===== src/rtl/pipe_if_stage.sv =====
// ---------------------------------------------------------------------------
// pipe_if_stage -- instruction-fetch stage of an in-order pipeline.
//
// Issues one fetch at a time to the instruction memory and presents the
// fetched word to the IF/ID register. A fetch that completes while the IF/ID
// register is stalled is parked in inst_q until the register accepts it.
//
// Optional feature: define PIPE_IF_PERF_CNT_EN to build the fetch/stall
// performance counters; otherwise fetch_cnt and stall_cnt read as 0.
//
// Ports:
//   clk, rst          clock, asynchronous active-high reset
//   nostall           1 = IF/ID register accepts the presented instruction
//   pcsource          next-PC select: 00 pc4, 01 bpc, 10 rpc, 11 jpc
//   bpc, rpc, jpc     branch / jump-register / jump targets
//   imem_rdata        instruction memory read data
//   imem_ready        instruction memory completes the request this cycle
//   imem_req          fetch request
//   imem_addr         fetch address (always equal to pc)
//   pc, pc4           current fetch PC and pc + 4 (wraps modulo 2^32)
//   inst              instruction for IF/ID (NOP_INST whenever if_valid = 0)
//   if_valid          inst holds a real fetched instruction
//   fetch_cnt         advancing-cycle counter
//   stall_cnt         stall-cycle counter (nostall = 0 outside WAIT)
//
// Handshake: a memory transfer completes in a cycle where imem_req = 1 and
// imem_ready = 1; the IF/ID register takes inst in a cycle where
// if_valid = 1 and nostall = 1. The PC advances exactly in that cycle.
// ---------------------------------------------------------------------------
module pipe_if_stage #(
  parameter logic [31:0] RESET_PC = 32'h0000_0000,
  parameter logic [31:0] NOP_INST = 32'h0000_0000
) (
  input  logic        clk,
  input  logic        rst,
  input  logic        nostall,
  input  logic [1:0]  pcsource,
  input  logic [31:0] bpc,
  input  logic [31:0] rpc,
  input  logic [31:0] jpc,
  input  logic [31:0] imem_rdata,
  input  logic        imem_ready,
  output logic        imem_req,
  output logic [31:0] imem_addr,
  output logic [31:0] pc,
  output logic [31:0] pc4,
  output logic [31:0] inst,
  output logic        if_valid,
  output logic [31:0] fetch_cnt,
  output logic [31:0] stall_cnt
);

  typedef enum logic [1:0] {
    ST_WAIT  = 2'd0,
    ST_FETCH = 2'd1,
    ST_HOLD  = 2'd2
  } state_t;

  state_t      state;
  state_t      state_next;
  logic [31:0] pc_q;
  logic [31:0] inst_q;
  logic [31:0] next_pc;
  logic        advance;
  logic        capture;

  assign pc        = pc_q;
  assign imem_addr = pc_q;
  assign pc4       = pc_q + 32'd4;

  // Target selection is free-running; it only matters in the advance cycle.
  always_comb begin
    next_pc = pc4;
    case (pcsource)
      2'b00:   next_pc = pc4;
      2'b01:   next_pc = bpc;
      2'b10:   next_pc = rpc;
      2'b11:   next_pc = jpc;
      default: next_pc = pc4;
    endcase
  end

  // State register, PC and parked instruction.
  always_ff @(posedge clk or posedge rst) begin
    if (rst) begin
      state  <= ST_WAIT;
      pc_q   <= RESET_PC;
      inst_q <= NOP_INST;
    end else begin
      state <= state_next;
      if (advance) begin
        pc_q <= next_pc;
      end
      if (capture) begin
        inst_q <= imem_rdata;
      end
    end
  end

  // Next-state and output decode.
  always_comb begin
    state_next = state;
    imem_req   = 1'b0;
    if_valid   = 1'b0;
    inst       = NOP_INST;
    advance    = 1'b0;
    capture    = 1'b0;
    case (state)
      ST_WAIT: begin
        state_next = ST_FETCH;
      end
      ST_FETCH: begin
        imem_req = 1'b1;
        if (imem_ready) begin
          // Zero-latency bypass of the memory word to IF/ID.
          if_valid = 1'b1;
          inst     = imem_rdata;
          if (nostall) begin
            advance = 1'b1;
          end else begin
            // IF/ID is stalled: park the word so the fetch is not repeated.
            capture    = 1'b1;
            state_next = ST_HOLD;
          end
        end
      end
      ST_HOLD: begin
        if_valid = 1'b1;
        inst     = inst_q;
        if (nostall) begin
          advance    = 1'b1;
          state_next = ST_FETCH;
        end
      end
      default: begin
        state_next = ST_WAIT;
      end
    endcase
  end

`ifdef PIPE_IF_PERF_CNT_EN
  logic [31:0] fetch_cnt_q;
  logic [31:0] stall_cnt_q;

  always_ff @(posedge clk or posedge rst) begin
    if (rst) begin
      fetch_cnt_q <= 32'd0;
      stall_cnt_q <= 32'd0;
    end else begin
      if (advance) begin
        fetch_cnt_q <= fetch_cnt_q + 32'd1;
      end
      if (!nostall && (state != ST_WAIT)) begin
        stall_cnt_q <= stall_cnt_q + 32'd1;
      end
    end
  end

  assign fetch_cnt = fetch_cnt_q;
  assign stall_cnt = stall_cnt_q;
`else
  assign fetch_cnt = 32'd0;
  assign stall_cnt = 32'd0;
`endif

endmodule


===== config.mk =====
export PLATFORM = asap7
export DESIGN_NAME = pipe_if_stage
export DESIGN_NICKNAME = d
export VERILOG_FILES = /design/src/rtl/pipe_if_stage.sv
export SDC_FILE = /design/constraint.sdc
export NUM_CORES = 1
export LEC_CHECK = 0
export ABC_AREA = 1
export BUFFER_PORTS_ARGS = -buffer_cell BUFx2_ASAP7_75t_R
export CAP_MARGIN = 25
export CORE_MARGIN = 2
export CORE_UTILIZATION = 49
export CORNER = BC
export CTS_BUF_LIST = BUFx8_ASAP7_75t_R
export CTS_CLUSTER_SIZE = 24
export DETAILED_ROUTE_END_ITERATION = 10
export PLACE_DENSITY = 0.84
export SLEW_MARGIN = 5
export SYNTH_ARGS = -nofsm -noshare
export SYNTH_HDL_FRONTEND = slang
export SYNTH_SLANG_ARGS = --single-unit

===== constraint.sdc =====
# times in ps, capacitances in fF
create_clock -name clk -period 230 [get_ports clk]
set_input_delay 11.5 -clock clk [delete_from_list [all_inputs] [get_ports clk]]
set_output_delay 11.5 -clock clk [all_outputs]
set_load 1 [all_outputs]

Word level (Yosys, flattened, before mapping). Cells that the tools add are included.

Output and inout bits: 194. Input port bits: 134. Word-level logic and storage cells: 31. Flip-flop bits (word level): 66.

Equality and inequality tests: 8. Mux-type cells: 16. Reductions and logical operators: 3. Add/sub/neg operators: 1.

Operator list (number): $pmux W32 S4 (1); $pmux W32 S2 (1); $add A32 B3 Y32 const B (1); $mux W32 (1); $mux W1 (7); $eq A2 B2 Y1 const B (3); $mux W2 (3); $ne A2 B2 Y1 const B (3); $pmux W2 S3 (1); $eq A2 B1 Y1 const B (2); $logic_not A2 Y1 (2); $pmux W1 S2 (2); $reduce_and A3 Y1 (1).

Depth between registers and ports, before layout. Gate-level depths: netlist of the first run.

Depth after elaboration: 3. Mapped depth: 8. Mapped depth without buffers: 8.

Worst setup path before layout of the first run. Ideal clock, no wire load.

Kind: register to register. From: register pc_q[2] (netlist: imem_addr[2]). To: register pc_q[18] (netlist: imem_addr[18]). Stages on the path, launching flop included: 8. Data required time: 214.6 ps. Clock period less this slack: 199.7 ps. Library setup time: 15.4 ps. Setup slack: 30.3 ps. Path buffers: 0. Data arrival time: 184.3 ps. Cells stage by stage: DFFASRHQNx1 > NOR2x2 > NAND2x2 > NOR2x2 > NAND2x2 > XOR2x2 > NAND2x1 > AOI22x1.

Word-level cells in the longest chain between the ends: 2.

Ends and longest elaborated chain: start, declared (line 61) `logic [31:0] pc_q;`; start signal, assigned (line 92) `pc_q <= next_pc;`; $add A32 B3 Y32 (line 69) `assign pc4 = pc_q + 32'd4;`; named net pc4[18] (line 46) `output logic [31:0] pc4,`; $pmux W32 S4 (line 74) `case (pcsource)`.

The timed path passes the listed nets, and every way through them passes these cells. A chain may end at the register's enable or synchronous reset.

Final worst setup path of the first run.
From: register pc_q[13] (netlist: imem_addr[13]). To: output pc4[24].

Word-level cells in the longest chain between the ends: 1.

Ends and longest elaborated chain (line): $add A32 B3 Y32 (69); end, declared (46).

Every way passes these cells.

==> results of run 1 <==
## state kept, by name, summed over array words and instances, names as in the netlist
register	cells
state	2
imem_addr	32
inst_q	32
## layer usage
| metal | vias up | GRT usage, % |
|---|---|---|
| M1 | 3005 | - |
| M5 | 0 | 3.59 |
| M7 | - | 0 |
| M6 | 0 | 0 |
| M3 | 920 | 22.8 |
| M2 | 4292 | 23.0 |
| M4 | 199 | 6.61 |
## Yosys cell counts (all sizes together) (4+ instances only)
cell / instances
BUF: 132
NOR2: 81
INV: 78
DFFASRHQN: 66
NAND2: 57
AO21: 45
AND2: 33
AO32: 32
AO22: 26
AOI211: 19
AOI21: 18
OAI21: 17
XOR2: 15
NAND3: 10
AOI22: 9
OA21: 9
OR2: 9
AND3: 6
AOI221: 4
## cell families after synthesis
kind of cell,share of synthesized area [%]
other,0.106
xor gates and xnor gates,2.92
DFF,30.4
AOI/OAI and AO/OA,27.2
and+or+nand+nor,23.3
buffers and inverters,16.1
## cell type report
class	count	share of cell area, %
Clock buffer	9	1.30
Multi-Input combinational cell	402	37.0
Timing Repair Buffer	475	30.2
Sequential cell	66	20.7
Tap cell	94	2.27
Inverter	78	2.89
Tie cell	130	4.70
Clock inverter	7	0.928
## cells in the final DEF, fill, tap and decap left out, types with 31 or more instances in the layout
cell,synthesis,layout
DFFASRHQNx1,66,66
NAND2x1,53,47
INVx1,75,72
NOR2x1,77,75
AND2x2,33,31
AO21x1,44,44
TIELOx1,1,64
BUFx2,124,374
AO32x1,32,32
BUFx3,6,94
TIEHIx1,1,66
## critical path: cells and delay by family, from the launching register on
family                 cells  cell delay [ps]
buffers and inverters      2               29
flip-flops                 1               54
AND/OR/NAND/NOR            5               98
## stage by stage
stage	total power [W]	hold WS [ps]	cells	instance area, sq um
6_report	0.00284	0.428	1261	121
5_1_grt	0.00293	0.0942	1261	121
4_1_cts	0.00270	0.0998	1229	118
3_5_place_dp	0.00210	24.2	1047	102
3_3_place_gp	0.00209	24.2	1047	102
2_1_floorplan	0.00173	14.4	808	88.0
## what timing repair did
| action | in CTS | in global routing |
|---|---|---|
| hold endpoints to repair | 76 | 0 |
| setup buffers | 41 | 32 |
| pin swaps | 28 | 42 |
| cloned | 0 | 0 |
| resized for setup | 11 | 19 |
| hold buffers | 125 | 0 |
| setup endpoints to repair | 19 | 19 |
## power by group
part	internal [W]	total (W)	leakage [nW]	switching (W)
logic	0.000888	0.00168	54.8	0.000794
clock network	0.000200	0.000402	1.92	0.000202
registers	0.000598	0.000752	7.76	0.000154
total	0.00169	0.00284	64.4	0.00115
## final timing paths
check	start	to	slack, ps
max in group asynchronous	rst	inst_q[3]	155
max	imem_addr[13]	pc4[24]	-9
min reg2reg	imem_addr[1]	imem_addr[1]	50
min in group asynchronous	rst	imem_addr[30]	6
max reg2reg	imem_addr[5]	imem_addr[12]	16
min	bpc[1]	imem_addr[1]	0.4
==> impl_results.md, run 1 <==
* MaxCap Viol Count at 0
* Routed length on M3 at 1370 um
* Fin crit share at 104%
* Final design utilization at 73.8%
* Clk slew on worst S/H paths at 15 ps
* # nets final at 1296
* M4 wire len at 484 um
* Die span in y at 17.0 um
* Async S/R FF share, synth at 100%
* PwrDens at 23500 nW/um^2
* # port buffers at 263
* GR Overflow Total at 0
* Num Clock Sinks at 66
* CTS tree: done
* Synth area leader: DFFASRHQNx1
* RePlAce Congestion at 0.571
* Initial drt markers at 190
* Clk_skew at 3.95 ps
* Dominant synthesized flop cell: DFFASRHQNx1
* Crit start category: flop
* Max Used Layer: M5
* Vias per cell at 6.67
* RSZ-0062 raised after global routing: yes
* Post-synthesis sequential area ratio at 30.4%
* Final hold violation count at 0
* Clock Tree Root: BUFx8
* Cts bufs inserted at 9
* Worst-path fanout max at 4
* Pin count of the biggest net entering global routing at 51
* Syn Std Cell Area at 82.4 sq um
* Post-Syn Area per Cell at 0.121 sq um
* Setup TNS at -69.1 ps
* FF+latch count, synth at 66
* Crit Path Category: reg2out
* Worst-Margin Slew at 112 ps
* Core area at 164 sq um
* Crit-path max cell delay at 54 ps
* Hold Crit Class: in2reg
* ANT cells at 0
* Worst setup margin at -8.76 ps
* H-Tree Depth at 3
* Total number of vias at 8416
* M2 WL at 934 um
* Largest cells by area after synthesis: DFFASRHQNx1 (30%), BUFx2 (11%), NOR2x1 (8.2%), NAND2x1 (5.6%), AO21x1 (4.7%)
* Routed length per instance at 2.36 um
* Total leakage power at 64.4 nW
* Layout fillers at 726
* Failing checks: negative setup slack
* Fmax at 4190 MHz
* Min Tclk post-route at 239 ps
* Global-route wire length before repair at 4200 um
* Post-DP HPWL at 2060 um
* Max-slew headroom at 65.0%
* CP Capture Type: output port
* WP data arrival at 227 ps
* Slew Limit Fails at 0
* Sequential cell area at 25.0 sq um
* Area growth from synthesis to layout at 46.8%
* DR pass1 iterations at 3
* # IOs at 328
* GRT Resource Usage Total at 11.5%
* Drt drc at 0
* Die footprint at 288 sq um
* Die width at 17.0 um
* Number of setup violations in the final report at 17
* Synth warn at 1
* Worst-path cell chain: NOR2x1, NAND2x1, NOR2x2, NAND3x2, BUFx3, AND2x4, BUFx6f
* Slowest CP cell: DFFASRHQNx1
* Multi-input logic area at 44.8 sq um
* Setup WS pre-CTS at 26.7 ps
* Clk Latency, worst-skew pair at 43 ps
* Clock Tree Buf Depth at 2
* Status: finished with violations
* Max IR drop VDD at 7.30 mV
* Num rows at 47
* Vias in the first global route at 7706
* Starting density of the core at 50.3%
* Post-route antenna net violation count at 0
* Fraction of layout cells with a size suffix above 1 at 50.0%
* Post-Route WL at 2980 um
* Yosys top cell area share at 30.4%
* Hold depth at 3
* WP data required at 219 ps
* Cell count after synthesis at 680
* Yosys cell types at 35
* Reg2Reg Depth at 9
Note: power is estimated with default switching activity, not from simulation.
==> inputs of run 2 (changes only) <==
==> constraint.sdc (replaced) <==
# times in ps, capacitances in fF
create_clock -name clk -period 230 [get_ports clk]
set_input_delay 46 -clock clk [delete_from_list [all_inputs] [get_ports clk]]
set_output_delay 46 -clock clk [all_outputs]
set_load 1 [all_outputs]
==> impl_results.md, run 2 (synthesized netlist as in run 1, its figures left out) <==
* Status: finished with violations (unchanged)
* Failing checks: negative setup slack (unchanged)
* Clk_skew at 3.86 ps (was 3.95 ps)
* Die footprint at 288 sq um (unchanged)
* WP data arrival at 220 ps (was 227 ps)
* Setup WS pre-CTS at 3.04 ps (was 26.7 ps)
* Delay-heaviest family, CP: simple AND/OR/NAND/NOR gates (unchanged)
* Global-route wire length before repair at 3780 um (was 4200 um)
* Crit. Startpoint: imem_addr[2] (was imem_addr[13])
* Hold Crit Class: in2reg (unchanged)
* WP data required at 184 ps (was 219 ps)
* Worst Path Buf+Inv at 2 (unchanged)
* Slew Limit Fails at 0 (unchanged)
* H-Tree Depth at 3 (unchanged)
* Total number of vias at 7543 (was 8416)
* Routed length per instance at 2.32 um (was 2.36 um)
* Post-Route WL at 2630 um (was 2980 um)
* Area growth from synthesis to layout at 34.5% (was 46.8%)
* Clock Tree Buf Depth at 2 (unchanged)
* Starting density of the core at 50.3% (unchanged)
* Number of setup violations in the final report at 26 (was 17)
* Post-DP HPWL at 2110 um (was 2060 um)
* Drt drc at 0 (unchanged)
* Slowest CP cell: DFFASRHQNx1 (unchanged)
* Post-CTS Hold Fix Bufs at 0 (was 125)
* # IOs at 328 (unchanged)
* Vias per cell at 6.68 (was 6.67)
* Final cell count without fillers at 1130 (was 1261)
* Die width at 17.0 um (unchanged)
* Worst-path fanout max at 5 (was 4)
* Fmax at 3760 MHz (was 4190 MHz)
* CP Capture Type: output port (unchanged)
* Total leakage power at 58.2 nW (was 64.4 nW)
* # nets final at 1165 (was 1296)
* Clk slew on worst S/H paths at 12 ps (was 15 ps)
* Min Tclk post-route at 266 ps (was 239 ps)
* Worst setup margin at -36.2 ps (was -8.76 ps)
* Num rows at 47 (unchanged)
* DR pass1 iterations at 4 (was 3)
* Crit Path Category: reg2out (unchanged)
* DP Area at 103 sq um (was 102 sq um)
* Worst r2r src: imem_addr[2] (was imem_addr[5])
* Max IR drop VDD at 6.63 mV (was 7.30 mV)
* Die span in y at 17.0 um (unchanged)
* Core area at 164 sq um (unchanged)
* Vias in the first global route at 6939 (was 7706)
* Most common cell after layout, fill and taps aside: BUFx2 (unchanged)
* Most frequent cells in the layout: BUFx2 (248), BUFx3 (86), NOR2x1 (74), INVx1 (72) (was BUFx2 (374), BUFx3 (94), NOR2x1 (75), INVx1 (72))
* Hold Startpoint: imem_rdata[12] (was bpc[1])
* WHS at 18.4 ps (was 0.428 ps)
* PwrDens at 24400 nW/um^2 (was 23500 nW/um^2)
* RePlAce Congestion at 0.581 (was 0.571)
* Worst-path cell chain: NOR2x2, NAND2x2, NOR2x2, NAND2x2, BUFx3, XOR2x2, BUFx3 (was NOR2x1, NAND2x1, NOR2x2, NAND3x2, BUFx3, AND2x4, BUFx6f)
* Clock Tree Root: BUFx8 (unchanged)
* Design Area, Final at 111 sq um (was 121 sq um)
* MaxCap Viol Count at 0 (unchanged)
* Num Clock Sinks at 66 (unchanged)
* Pin count of the biggest net entering global routing at 37 (was 51)
* Fin crit share at 116% (was 104%)
* Placed Cells at 1068 (was 1047)
* Crit start category: flop (unchanged)
* Post-route antenna net violation count at 0 (unchanged)
* RSZ-0062 raised after global routing: yes (unchanged)
* Crit-path max cell delay at 49 ps (was 54 ps)
* Fraction of layout cells with a size suffix above 1 at 43.5% (was 50.0%)
* GR Overflow Total at 0 (unchanged)
* Clk Latency, worst-skew pair at 42 ps (was 43 ps)
* CTS tree: done (unchanged)
* Initial drt markers at 184 (was 190)
* # port buffers at 263 (unchanged)
* Worst-Margin Slew at 96.8 ps (was 112 ps)
* Final hold violation count at 0 (unchanged)
* Max-slew headroom at 69.7% (was 65.0%)
* Cts bufs inserted at 9 (unchanged)
* GRT Resource Usage Total at 10.4% (was 11.5%)
* ANT cells at 0 (unchanged)
run 2: worst paths after layout:
kind                            cells past startpoint             to  slack, ps
worst min-delay path                                2     inst_q[12]         18
min in group asynchronous                           2  imem_addr[25]         20
worst min register to register                      2   imem_addr[1]         49
max in group asynchronous                           3     inst_q[28]        145
worst max register to register                      9  imem_addr[12]         18
worst max-delay path                                7        pc4[12]        -36
run 2: through the flow:
stage                     total power [W]  TNS [ps]  utilization (%)
after floorplan                   0.00173         0                -
final                             0.00270      -695             67.7
after global placement            0.00215         0             63.2
after detailed placement          0.00216         0             63.2
after global routing              0.00281      -867             67.7
after CTS                         0.00264      -692             66.4
run 2: routing by layer:
layer	up-vias	wire [um]	GRT usage (%)
M1	2744	-	-
M2	3854	813	20.7
M3	758	1120	19.1
M4	187	483	7.20
M5	0	205	4.43
M6	0	0	0
M7	-	0	0
run 2: repair_timing:
| item | 4_1_cts | 5_1_grt |
|---|---|---|
| gates resized for setup | 23 | 16 |
| pin swaps | 26 | 28 |
| setup buffers | 28 | 16 |
| gates cloned | 0 | 2 |
| endpoints found under the setup margin | 58 | 58 |
run 2: cell type report:
type / instances / area (sq um)
tie cells: 130 / 5.69
fillers: 868 / 53.0
well taps: 94 / 2.74
clock buffers: 10 / 1.75
inverters: 78 / 3.50
repair buffers: 344 / 27.0
flip-flops and latches: 66 / 25.0
multi-input cells: 402 / 44.6
clock inverters: 6 / 0.496
run 2: worst reg2reg max path, stage by stage, from the launching register on:
cell and delay [ps]:
DFFASRHQNx1 49, NOR2x2 17, NAND2x2 19, NOR2x2 19, NAND2x2 19, BUFx3 16
XOR2x2 26, BUFx3 14, NAND2x1 7, AOI22x1 12
run 2: power breakdown:
part | switching (W) | total, W | internal, W
clock network | 0.000181 | 0.000392 | 0.000211
registers | 0.000143 | 0.000741 | 0.000598
logic | 0.000755 | 0.00157 | 0.000816
